`src/rtl/vend_credit_ctrl.sv`:
```
// ---------------------------------------------------------------------------
// vend_credit_ctrl
//
// Purpose:
//   Sequences the external 4-bit credit Register of a vending machine. It
//   accepts coins, applies item prices, dispenses items and returns change
//   one credit unit at a time. The credit value itself lives only in the
//   external Register. This block writes it through reg_d/reg_en_n and reads
//   it back through credit_q. All outputs come straight from flops (Moore).
//
// Ports:
//   clk           in   1  clock, rising edge
//   clr           in   1  asynchronous reset, active low
//   coin_vld      in   1  coin present this cycle
//   coin_code     in   2  00=none, 01=1 unit, 10=2 units, 11=5 units
//   sel_vld       in   1  item selection request
//   sel           in   2  item index
//   cancel        in   1  refund request
//   credit_q      in   4  credit Register output
//   reg_d         out  4  credit Register data input
//   reg_en_n      out  1  credit Register load enable, active low
//   coin_ack      out  1  one-cycle pulse, coin accepted
//   dispense      out  1  one-cycle pulse, release item
//   item          out  2  item index, valid while dispense=1
//   change_pulse  out  1  one-cycle pulse per returned credit unit
//   err           out  1  one-cycle pulse, coin or selection rejected
//   busy          out  1  1 = inputs ignored this cycle
// ---------------------------------------------------------------------------
module vend_credit_ctrl #(
    parameter logic [3:0] PRICE_0    = 4'd3,
    parameter logic [3:0] PRICE_1    = 4'd5,
    parameter logic [3:0] PRICE_2    = 4'd7,
    parameter logic [3:0] PRICE_3    = 4'd9,
    parameter logic [3:0] CREDIT_MAX = 4'd15
) (
    input  logic       clk,
    input  logic       clr,
    input  logic       coin_vld,
    input  logic [1:0] coin_code,
    input  logic       sel_vld,
    input  logic [1:0] sel,
    input  logic       cancel,
    input  logic [3:0] credit_q,
    output logic [3:0] reg_d,
    output logic       reg_en_n,
    output logic       coin_ack,
    output logic       dispense,
    output logic [1:0] item,
    output logic       change_pulse,
    output logic       err,
    output logic       busy
);

    typedef enum logic [2:0] {
        INIT,
        ACCEPT,
        CWR,
        VEND,
        CHK,
        CHG
    } state_t;

    state_t     state;
    state_t     state_nxt;
    logic [3:0] reg_d_nxt;
    logic [1:0] item_nxt;
    logic       err_nxt;

    logic [3:0] price;
    logic [3:0] coin_val;
    logic [4:0] coin_sum;

    // Price of the currently requested item.
    always_comb begin
        price = PRICE_0;
        case (sel)
            2'd0:    price = PRICE_0;
            2'd1:    price = PRICE_1;
            2'd2:    price = PRICE_2;
            2'd3:    price = PRICE_3;
            default: price = PRICE_0;
        endcase
    end

    // Coin value and the new credit it would produce. The sum is one bit
    // wider so that an overflow past 15 is still visible to the limit check.
    always_comb begin
        coin_val = 4'd0;
        case (coin_code)
            2'b01:   coin_val = 4'd1;
            2'b10:   coin_val = 4'd2;
            2'b11:   coin_val = 4'd5;
            default: coin_val = 4'd0;
        endcase
        coin_sum = {1'b0, credit_q} + {1'b0, coin_val};
    end

    // Next-state logic and next values for the data-carrying outputs.
    // INIT stays put until its clearing write is actually on the bus.
    // Registered outputs only take effect one cycle after reset is released,
    // so INIT lasts two cycles.
    always_comb begin
        state_nxt = state;
        reg_d_nxt = reg_d;
        item_nxt  = item;
        err_nxt   = 1'b0;
        case (state)
            INIT: begin
                reg_d_nxt = 4'd0;
                if (!reg_en_n) begin
                    state_nxt = ACCEPT;
                end
            end
            ACCEPT: begin
                if (cancel) begin
                    if (credit_q != 4'd0) begin
                        reg_d_nxt = credit_q - 4'd1;
                        state_nxt = CHG;
                    end
                end else if (sel_vld) begin
                    if (credit_q >= price) begin
                        reg_d_nxt = credit_q - price;
                        item_nxt  = sel;
                        state_nxt = VEND;
                    end else begin
                        err_nxt = 1'b1;
                    end
                end else if (coin_vld && (coin_code != 2'b00)) begin
                    if (coin_sum <= {1'b0, CREDIT_MAX}) begin
                        reg_d_nxt = coin_sum[3:0];
                        state_nxt = CWR;
                    end else begin
                        err_nxt = 1'b1;
                    end
                end
            end
            CWR: begin
                state_nxt = ACCEPT;
            end
            VEND: begin
                state_nxt = CHK;
            end
            CHK: begin
                if (credit_q == 4'd0) begin
                    state_nxt = ACCEPT;
                end else begin
                    reg_d_nxt = credit_q - 4'd1;
                    state_nxt = CHG;
                end
            end
            CHG: begin
                state_nxt = CHK;
            end
            default: begin
                state_nxt = INIT;
            end
        endcase
    end

    // State and output registers. Outputs are computed from the next state,
    // so the write enable and the pulses line up with the state they belong to.
    always_ff @(posedge clk or negedge clr) begin
        if (!clr) begin
            state        <= INIT;
            reg_d        <= 4'd0;
            reg_en_n     <= 1'b1;
            item         <= 2'd0;
            coin_ack     <= 1'b0;
            dispense     <= 1'b0;
            change_pulse <= 1'b0;
            err          <= 1'b0;
            busy         <= 1'b1;
        end else begin
            state        <= state_nxt;
            reg_d        <= reg_d_nxt;
            item         <= item_nxt;
            reg_en_n     <= !((state_nxt == INIT) || (state_nxt == CWR) ||
                              (state_nxt == VEND) || (state_nxt == CHG));
            coin_ack     <= (state_nxt == CWR);
            dispense     <= (state_nxt == VEND);
            change_pulse <= (state_nxt == CHG);
            err          <= err_nxt;
            busy         <= (state_nxt != ACCEPT);
        end
    end

endmodule

```
`config.mk`:
```
export PLATFORM = asap7
export DESIGN_NAME = vend_credit_ctrl
export DESIGN_NICKNAME = d
export VERILOG_FILES = /design/src/rtl/vend_credit_ctrl.sv
export SDC_FILE = /design/constraint.sdc
export NUM_CORES = 1
export LEC_CHECK = 0
export ABC_AREA = 1
export BUFFER_PORTS_ARGS = -buffer_cell BUFx2_ASAP7_75t_R
export CAP_MARGIN = 20
export CORE_UTILIZATION = 61
export CORNER = BC
export DETAILED_ROUTE_END_ITERATION = 7
export PLACE_DENSITY = 0.87
export RECOVER_POWER = 50
export SETUP_SLACK_MARGIN = 2.0
export SLEW_MARGIN = 0
export SYNTH_ARGS = -nofsm -noshare
export SYNTH_HDL_FRONTEND = slang
export SYNTH_SLANG_ARGS = --single-unit
```
`constraint.sdc`:
```
# times in ps, capacitances in fF
create_clock -name clk -period 300 [get_ports clk]
set_clock_uncertainty 10 [all_clocks]
set_input_delay 30 -clock clk [delete_from_list [all_inputs] [get_ports clk]]
set_output_delay 30 -clock clk [all_outputs]
set_load 3 [all_outputs]
```
* Yosys cells after proc, flatten, opt, wreduce, memory -nomap -nowiden
Cells that the tools add are included.
** Storage, ports and cells
- Bits in registers :: 15
- Output and inout port bits :: 12
- Word-level logic and storage cells :: 75
** Operators by class
- Add/subtract/negate cells :: 3
- Order comparisons :: 2
- Equal/unequal tests :: 20
- Multiplexer cells :: 25
- Bitwise operators :: 1
- Reductions and logical operators :: 15
** Operators by type and width (number)
- 2-to-1 mux 4 bit :: 7
- 2-to-1 mux 3 bit :: 8
- case mux 4 bit (4 select lines) :: 1
- case mux 3 bit (5 select lines) :: 1
- == test 3 x 2 -> 1 bit (second input constant) :: 4
- != test 4 bit (second input constant) :: 3
- case mux 4 bit (3 select lines) :: 1
- == test 3 bit (second input constant) :: 3
- case mux 3 bit (3 select lines) :: 1
- == test 2 bit (second input constant) :: 4
- zero test 3 bit :: 2
- 2-to-1 mux 1 bit :: 6
- AND reduction 6 bit :: 1
- adder 4 x 4 -> 5 bit :: 1
- less-or-equal comparator 5 x 4 -> 1 bit (second input constant) :: 1
- == test 2 x 1 -> 1 bit (second input constant) :: 2
- greater-or-equal comparator 4 bit :: 1
- zero test 4 bit :: 1
- AND reduction 4 bit :: 1
- nonzero test 4 bit :: 1
- subtractor 4 x 1 -> 4 bit (second input constant) :: 1
- subtractor 4 bit :: 1
- == test 3 x 1 -> 1 bit (second input constant) :: 1
- logical OR 1 bit :: 3
- 10 further kinds :: 10

* Depth between registers and ports, before layout
Gate-level depths: netlist of the first run.
- Depth in word-level cells :: 14
- Mapped depth :: 11
- Depth with buffers taken out :: 11

* Least setup slack after synthesis of the first run
Ideal clock, no wire load.
- Kind :: reg-to-reg
- Start point :: register state[0]
- End point :: register reg_d[1]
- Arrival :: 173.6 ps
- Required time :: 274.6 ps
- Path slack :: 101.1 ps
- Stages on the path, launching flop included :: 8
- Path buffers :: 0
- Clock period less this slack :: 198.9 ps
- Cells stage by stage :: DFFASRHQNx1 > INVx2 > AND3x1 > AO21x1 > AOI22x1 > NAND3x1 > NAND2x1 > OAI21x1
** Between the ends
- Cells in the longest elaborated chain, start to end :: 3
** RTL lines
- start: declaration :: RTL line 63 : state_t state;
- start signal: assignment :: RTL line 174 : state <= state_nxt;
- == test 3 x 1 -> 1 bit, or another cell as far along :: RTL line 107 : case (state)
- != test 4 bit (no line), or another cell as far along
- AND reduction 6 bit (no line)
- end signal: assignment :: RTL line 175 : reg_d <= reg_d_nxt;
- end: declaration :: RTL line 44 : output logic [3:0] reg_d,
Several ways; a longest one is shown, not always the timed one.
A chain may end at the register's enable or synchronous reset.

* Worst setup path in the final report of the first run
Ends and elaborated chain as after synthesis.

==> impl_metrics.ini, run 1 <==
[run_status]
status = completed

[die]
num_rows = 20
core_area_um2 = 29.5
die_w_um = 7.49
die_area_um2 = 56.2
start_util = 0.625
die_height_um = 7.49
io_pins = 25

[timing]
max_slew_margin = 0.768
hold_viol_final = 0
fin_crit_sh = 0.722
worst-slew-pin-transition_ps = 74.1
fin_crit_ps = 217
grt_setup_unrepaired = false
drv_slew = 0
fmax_mhz = 4610
setup_viol = 0
fin_setup_tns_ps = 0

[synthesis]
synth_comb_area_leader = simple AND/OR/NAND/NOR gates
synth_top_cell_by_area = DFFASRHQNx1
synth_compound_area_frac = 0.243
syn_area_per_cell_um2 = 0.119
ys_ff_latch = 15
synth_warnings = 1
synth-simple-area-share = 0.249
syn-instance-count = 155
netlist_top_cells_area = DFFASRHQNx1, NAND2x1, OAI21x1, INVx1, AOI21x1
synthAdderAreaFrac = 0.0333
yosys.area_share.xor_xnor = 0.0523
yosysUniqueCellTypes = 24
seq_area_frac_synth = 0.309
syn-cell-area_um2 = 18.4
synth_top_area_share = 0.309

[clocking]
clockBufferDepth = 2
clock_latency_ps = 32
cts_tree = built
numCtsBuffers = 3
postCtsSetupRepairBufs = 0
path_clk_slew_ps = 20
root_buffer = BUFx2
postCtsResizedCells = 0
cts_num_sinks = 15
htreeDepth = 1

[drt]
drc = 0
drt_iter0_drc = 17
dr_wl_m4_um = 25
drt_wl_total_um = 302
drtAntennaViolNets = 0
viasPerCell = 5.57
firstDrtPassIters = 2
wl_per_cell_um = 1.29
routed-wl-m3_um = 155
vias = 1309
wl_m2_um = 105

[cells_and_area]
area_delta_synth_final_pct = 20.0
nets = 212
diodes = 0
layout.cells.non_filler = 235
layout-drive-gt1-share = 0.251
fill_cells = 174

[power]
max-vdd-ir-drop_mv = 11.4
power.density_nw_per_um2 = 20600
leakage_nw = 11.1
p_total_uw = 455

[place]
dp.cells = 230
portBuffers = 24
hpwl_um = 272
gp_routability_congestion = 0.486

[run]
drv_cap = 0

[grt]
grt_start_max_net_pins = 16
globalRouteOverflowTotal = 0
grt_usage = 0.0745
grt_pass1_vias = 1290
grt_first_pass_wirelength_um = 554

[worst_setup_path]
critPathLaunchType = register
crit_fanout = 6
rr_endpoint = reg_d[1]$_DFFE_PN0P_
critPathArrivalTime_ps = 226
end_kind = register
timing.rr.start = state[0]$_DFF_PN0_
reg2reg_slack_ps = 83
path_class = register to register
r2r_cells = 7
required_ps = 309

[min_path]
hp-class = primary input to asynchronous set/reset pin
==> registers in the layout (all words and copies together), names as in the netlist <==
signal	count
coin_ack	1
busy	1
reg_en_n	1
dispense	1
err	1
change_pulse	1
item	2
reg_d	4
state	3
==> power breakdown <==
group	internal (mW)	switching (mW)	total, mW
combinational	0.106	0.169	0.275
clock	0.0359	0.0252	0.0611
sequential	0.104	0.0154	0.119
==> per-stage QoR <==
step / hold WS, ps / cell area [µm²] / utilization / worst slack, ps
2_1_floorplan: -5.79 / 19.0 / - / 101
3_5_place_dp: 26.0 / 21.6 / 0.733 / 77.0
5_1_grt: 1.78 / 22.1 / 0.750 / 74.1
3_3_place_gp: 25.3 / 21.6 / 0.733 / 79.5
4_1_cts: 2.09 / 22.1 / 0.750 / 84.1
6_report: 2.45 / 22.1 / 0.750 / 83.3
==> worst max path at each step <==
stage                       start  depth (start not counted)                   end  slack, ps
2_1_floorplan  state[0]$_DFF_PN0_                          7  reg_d[1]$_DFFE_PN0P_        101
3_3_place_gp               sel[0]                         10   item[0]$_DFFE_PN0P_         79
3_5_place_dp               sel[0]                         10   item[1]$_DFFE_PN0P_         77
4_1_cts        state[0]$_DFF_PN0_                          7  reg_d[1]$_DFFE_PN0P_         84
5_1_grt        state[0]$_DFF_PN0_                          7  reg_d[1]$_DFFE_PN0P_         74
6_report       state[0]$_DFF_PN0_                          7  reg_d[1]$_DFFE_PN0P_         83
==> logic make-up after synthesis <==
family | after synthesis
flip-flops | 15
AO/OA/AOI/OAI | 41
XOR/XNOR | 6
other | 1
adder cells (fa/ha/maj) | 3
buffers and inverters | 40
AND/OR/NAND/NOR | 49
==> critical path, cell delays in order (launching register included) <==
cell and delay [ps]:
DFFASRHQNx1 54, INVx2 16, AND3x1 29, AO21x1 29, AOI22x1 15, NAND3x1 28
NAND2x1 12, OAI21x1 7
==> area by class of cell <==
type / count / area, µm² / share of cell area
Clock buffer: 4 / 0.452 / 0.0204
Inverter: 37 / 1.69 / 0.0765
Multi-Input combinational cell: 99 / 10.6 / 0.481
Sequential cell: 15 / 5.69 / 0.257
Tap cell: 40 / 1.17 / 0.0528
Tie cell: 15 / 0.656 / 0.0297
Timing Repair Buffer: 25 / 1.82 / 0.0825
==> layout by cell type, fill, tap and decap left out <==
cell type and instances:
INVx1 33, BUFx2 28, NAND2x1 23, DFFASRHQNx1 15
TIEHIx1 15, OAI21x1 14, NOR2x1 11, AOI21x1 10
AO21x1 9, AND3x1 6, OA21x2 5, XOR2x2 4
INVx2 3, AND2x2 3, NAND3x1 3, FAx1 3
XNOR2x2 2, AO32x1 2, NAND2x2 1, INVx3 1
OR2x2 1, OR4x1 1, AOI22x1 1, BUFx12 1
==> synthesized netlist by cell type <==
cell / instances
INVx2: 3
OA21x2: 5
AO21x1: 9
NAND2x1: 23
INVx1: 33
NAND3x1: 3
NOR2x1: 11
OR2x2: 1
OR4x1: 1
TIEHIx1: 1
XNOR2x2: 2
NAND2x2: 1
FAx1: 3
AOI22x1: 1
DFFASRHQNx1: 15
BUFx2: 1
XOR2x2: 4
INVx3: 1
AND3x1: 6
AOI21x1: 10
BUFx6f: 2
AND2x2: 3
AO32x1: 2
OAI21x1: 14
==> what timing repair did <==
action / CTS / global route
hold buffers: 1 / 0
setup endpoints to repair: 0 / 0
endpoints found under the hold margin: 15 / 0
==> per-layer routing <==
layer,vias up,GRT usage,share of wire
M3,70,0.155,0.51
M4,16,0.0181,0.083
M1,539,-,-
M5,0,0.0333,0.053
M2,684,0.157,0.35
M7,-,0,0
M6,0,0,0
No activity file was read; power rests on OpenSTA's default activity.
==> run 2: changes to the inputs <==
- CORE_UTILIZATION: 61 -> 56
- PLACE_DENSITY: 0.87 -> 0.81
- clock period: 300 -> 210 ps (I/O delays scaled with it)
==> run 2 against run 1 <==
Compared with the run above:
- sequential power rose by 41%
- hold slack improved by 2.3 ps
- final cell count increased by 5.5%
- critical path depth increased by 1
- via count increased by 6.8%
- first-iteration DRC count rose by 12%
- non-clock buffer count is 13 higher
- global-route usage down 0.32 points
- clock power increased by 42%
- register-to-register slack worse by 76 ps
- critical path type unchanged
==> impl_metrics.ini, run 2 (synthesis results as in run 1) <==
[run_status]
status = completed

[grt]
grt_pass1_vias = 1336
globalRoutem3Util = 0.154
grtUsagem2 = 0.145
m4_usage = 0.0168
grt_start_max_net_pins = 16
globalRouteOverflowTotal = 0
gr-max-usage-layer = M3
grt_first_pass_wirelength_um = 553
grt_usage = 0.0713

[die]
die_height_um = 7.73
num_rows = 20
core_area_um2 = 30.6
io_pins = 25
die_area_um2 = 59.8
start_util = 0.601
die_w_um = 7.73

[worst_setup_path]
rr_endpoint = reg_d[3]$_DFFE_PN0P_
path_class = register to register
critPathLaunchType = register
critPathArrivalTime_ps = 211
reg2reg_slack_ps = 8
r2r_cells = 8
end_kind = register
required_ps = 219
crit_fanout = 5
timing.rr.start = state[0]$_DFF_PN0_

[drt]
drtAntennaViolNets = 0
drc = 0
wl_per_cell_um = 1.29
viasPerCell = 5.64
vias = 1398
firstDrtPassIters = 2
drt_iter0_drc = 19
drt_wl_total_um = 319

[clocking]
root_buffer = BUFx2
clock_latency_ps = 32
clockBufferDepth = 2
htreeDepth = 1
numCtsBuffers = 3
cts_num_sinks = 15
cts_tree = built
path_clk_slew_ps = 20

[cells_and_area]
seqCellArea_um2 = 5.69
layout-drive-gt1-share = 0.303
regMostFlops = reg_d
area_delta_synth_final_pct = 26.1
fill_cells = 167
largest_reg_flops = 4
mostFrequentLayoutCell = INVx1
reg_top3 = reg_d x4, state x3, item x2
final_cell_mix = INVx1, BUFx2, NAND2x1
multiInputGateArea_um2 = 10.6
diodes = 0
nets = 225

[timing]
fin_setup_tns_ps = 0
fin_crit_ps = 202
drv_slew = 0
setup_slack_ps = 7.65
setup_viol = 0
worst-slew-pin-transition_ps = 73.4
grt_setup_unrepaired = false
hold_viol_final = 0
max_slew_margin = 0.771
fin_crit_sh = 0.964
fmax_mhz = 4940

[min_path]
hp-class = primary input to asynchronous set/reset pin

[place]
pre_cts_ws_ps = 2.51
gp_routability_congestion = 0.489
hpwl_um = 274
portBuffers = 24

[power]
p_total_uw = 684
max-vdd-ir-drop_mv = 15.2
power.density_nw_per_um2 = 29400
leakage_nw = 12.0

[run]
drv_cap = 0
## run 2: cell types whose count changed in the layout (fill, tap and decap cells not counted)
| cell | change |
|---|---|
| BUFx3 | +11 |
| BUFx2 | +2 |
| AND3x1 | -1 |
| AND3x2 | +1 |
## run 2: worst max-delay path by stage
| stage | start | end |
|---|---|---|
| 6_report | state[0]$_DFF_PN0_ | reg_d[3]$_DFFE_PN0P_ |
| 2_1_floorplan | state[0]$_DFF_PN0_ | reg_d[1]$_DFFE_PN0P_ |
| 3_5_place_dp | sel[0] | item[0]$_DFFE_PN0P_ |
| 4_1_cts | state[0]$_DFF_PN0_ | reg_d[3]$_DFFE_PN0P_ |
| 3_3_place_gp | coin_code[0] | reg_d[2]$_DFFE_PN0P_ |
| 5_1_grt | state[0]$_DFF_PN0_ | reg_d[3]$_DFFE_PN0P_ |
## run 2: stage by stage
step	instance area [µm²]	hold slack (ps)	utilization	cells
floorplan	19.0	-14.8	-	169
global placement	22.2	15.8	0.725	237
detailed placement	22.2	17.0	0.725	237
CTS	22.9	5.67	0.747	244
global route	23.2	5.57	0.759	248
finish	23.2	4.71	0.759	248
## run 2: routing by layer
layer | wire, µm | up-vias
M3 | 166 | 80
M1 | - | 565
M7 | 0 | -
M4 | 28 | 15
M2 | 108 | 738
M5 | 14 | 0
M6 | 0 | 0
## run 2: what timing repair did
action                                  in CTS  in global routing
hold buffers                                 3                  0
setup buffers                                0                  4
endpoints found under the setup margin       0                  7
endpoints found under the hold margin       16                  0
resized for setup                            0                  1
## run 2: report_power, final
group / switching, mW / internal (mW) / total, mW
Sequential: 0.0192 / 0.149 / 0.168
Clock: 0.0355 / 0.0513 / 0.0868
Combinational: 0.250 / 0.179 / 0.429
## run 2: final cells by class
cell class / count / share of cell area
clock buffers: 4 / 0.0195
well taps: 40 / 0.0502
multi-input cells: 99 / 0.458
repair buffers: 38 / 0.126
tie cells: 15 / 0.0282
flip-flops and latches: 15 / 0.245
inverters: 37 / 0.0728
## run 2: worst max-delay path, cell delays in order, from the launching register on
cell	delay [ps]
DFFASRHQNx1	54
INVx2	15
AND3x2	28
AO21x1	19
BUFx3	18
INVx1	6
AO21x1	16
OA21x2	13
OAI21x1	9
==> run 3: changes to the inputs <==
- SETUP_SLACK_MARGIN: 2.0 -> 20.0
==> run 3 against run 2 <==
Compared with the run above:
- global-route usage up 0.65 points
- clock power about the same
- non-clock buffer count rose by 4
- count of clock-buffer cells in the layout did not move
- maximum frequency rose by 4.2%
- critical path depth unchanged
- critical path type unchanged
- largest power group unchanged
==> impl_metrics.ini, run 3 (synthesis results as in run 1) <==
[clocking]
path_clk_slew_ps = 20
numCtsBuffers = 3
cts_num_sinks = 15
root_buffer = BUFx2
htreeDepth = 1
cts_tree = built
clockBufferDepth = 2
clock_latency_ps = 32

[min_path]
hp-class = primary input to register
worstHoldStart = sel[0]

[cells_and_area]
final_cell_mix = INVx1, BUFx2, NAND2x1
regMostFlops = reg_d
diodes = 0
reg_top3 = reg_d x4, state x3, item x2
area_delta_synth_final_pct = 29.9
post-route-util = 0.781
layout-drive-gt1-share = 0.335
fill_cells = 161
layout.cells.non_filler = 252
nets = 229
largest_reg_flops = 4

[worst_setup_path]
critPathArrivalTime_ps = 203
critical_path.max_stage_delay_ps = 55
cp_slowest_cell = DFFASRHQNx1
critPathLaunchType = register
crit_path_cell_trace = NAND2x1 > NOR2x1 > AO21x2 > AOI22x1 > NAND2x1 > NOR2x2 > NAND2x1 > OAI21x1
path_class = register to register
end_kind = register
cpMostUsedCell = NAND2x1
startpoint = state[1]$_DFF_PN0_
timing.rr.start = state[1]$_DFF_PN0_
required_ps = 218
crit_fanout = 4

[grt]
grt_first_pass_wirelength_um = 603
globalRouteOverflowTotal = 0
grt_pass1_vias = 1431
grt_usage = 0.0778
grt_start_max_net_pins = 14

[power]
leakage_nw = 12.6
power.density_nw_per_um2 = 30500
max-vdd-ir-drop_mv = 17.8

[drt]
vias = 1424
wl_m2_um = 120
wl_per_cell_um = 1.35
drc = 0
drt_wl_total_um = 341
viasPerCell = 5.65
maxUsedRoutingLayer = M5
drtAntennaViolNets = 0
routed-wl-m3_um = 179
firstDrtPassIters = 4
dr_wl_m4_um = 25
drt_iter0_drc = 13

[timing]
drv_slew = 0
hold_slack_ps = 2.43
setup_viol = 0
fin_crit_sh = 0.924
grt_setup_unrepaired = true
hold_viol_final = 0
fin_setup_tns_ps = 0
fmax_mhz = 5150
fin_crit_ps = 194
worst-slew-pin-transition_ps = 43.6
max_slew_margin = 0.864

[die]
start_util = 0.601
die_w_um = 7.73
num_rows = 20
die_area_um2 = 59.8
io_pins = 25
die_height_um = 7.73
core_area_um2 = 30.6

[run_status]
status = completed

[place]
dp.cells = 236
portBuffers = 24
gp_routability_congestion = 0.472
hpwl_um = 278

[run]
drv_cap = 0
## run 3: cell count changes in the layout (fill, tap and decap cells not counted), sizes merged
cell	previous run	this run
BUF	42	46
## run 3: cell type report
class	instances	area, µm²	share of cell area
multi-input combinational	99	11.0	0.459
sequential	15	5.69	0.238
timing repair buffer	42	3.25	0.136
inverter	37	1.72	0.0719
tap	40	1.17	0.0488
tie	15	0.656	0.0274
clock buffer	4	0.452	0.0189
## run 3: critical path, delay by kind of cell, from the launching register on
| family | cells | cell delay, ps |
|---|---|---|
| and+or+nand+nor | 5 | 68 |
| DFF | 1 | 55 |
| AOI/OAI and AO/OA | 3 | 45 |
## run 3: worst paths after layout
kind,slack [ps],depth (start not counted),endpoint
worst max-delay path,16,8,reg_d[2]$_DFFE_PN0P_
worst min-delay path,2,3,item[0]$_DFFE_PN0P_
worst max register to register,16,8,reg_d[2]$_DFFE_PN0P_
worst min register to register,29,1,reg_d[0]$_DFFE_PN0P_
max in group asynchronous,143,5,reg_d[2]$_DFFE_PN0P_
min in group asynchronous,5,4,busy$_DFF_PN1_
## run 3: stage by stage
stage	setup WS, ps	power (mW)	area [µm²]
floorplan	18.7	0.506	19.2
global placement	4.18	0.577	22.3
detailed placement	2.10	0.584	22.3
CTS	16.8	0.711	23.7
global route	11.0	0.754	23.9
finish	15.9	0.730	23.9
## run 3: layer usage
layer  GRT usage  vias to the layer above
M7             0                        -
M6             0                        0
M5        0.0308                        0
M4        0.0126                       14
M3         0.174                       73
M2         0.159                      764
M1             -                      573
## run 3: repair_timing
action	CTS	global route
endpoints found under the hold margin	16	0
setup buffers	5	2
setup endpoints to repair	7	6
pin swaps	9	7
hold buffers	5	0
gates resized for setup	3	1
## run 3: report_power, final
part           switching (mW)  internal (mW)  leakage [nW]
Clock                  0.0352         0.0513         0.359
Combinational           0.264          0.208          10.6
Sequential             0.0225          0.149          1.65
Total                   0.322          0.408          12.6
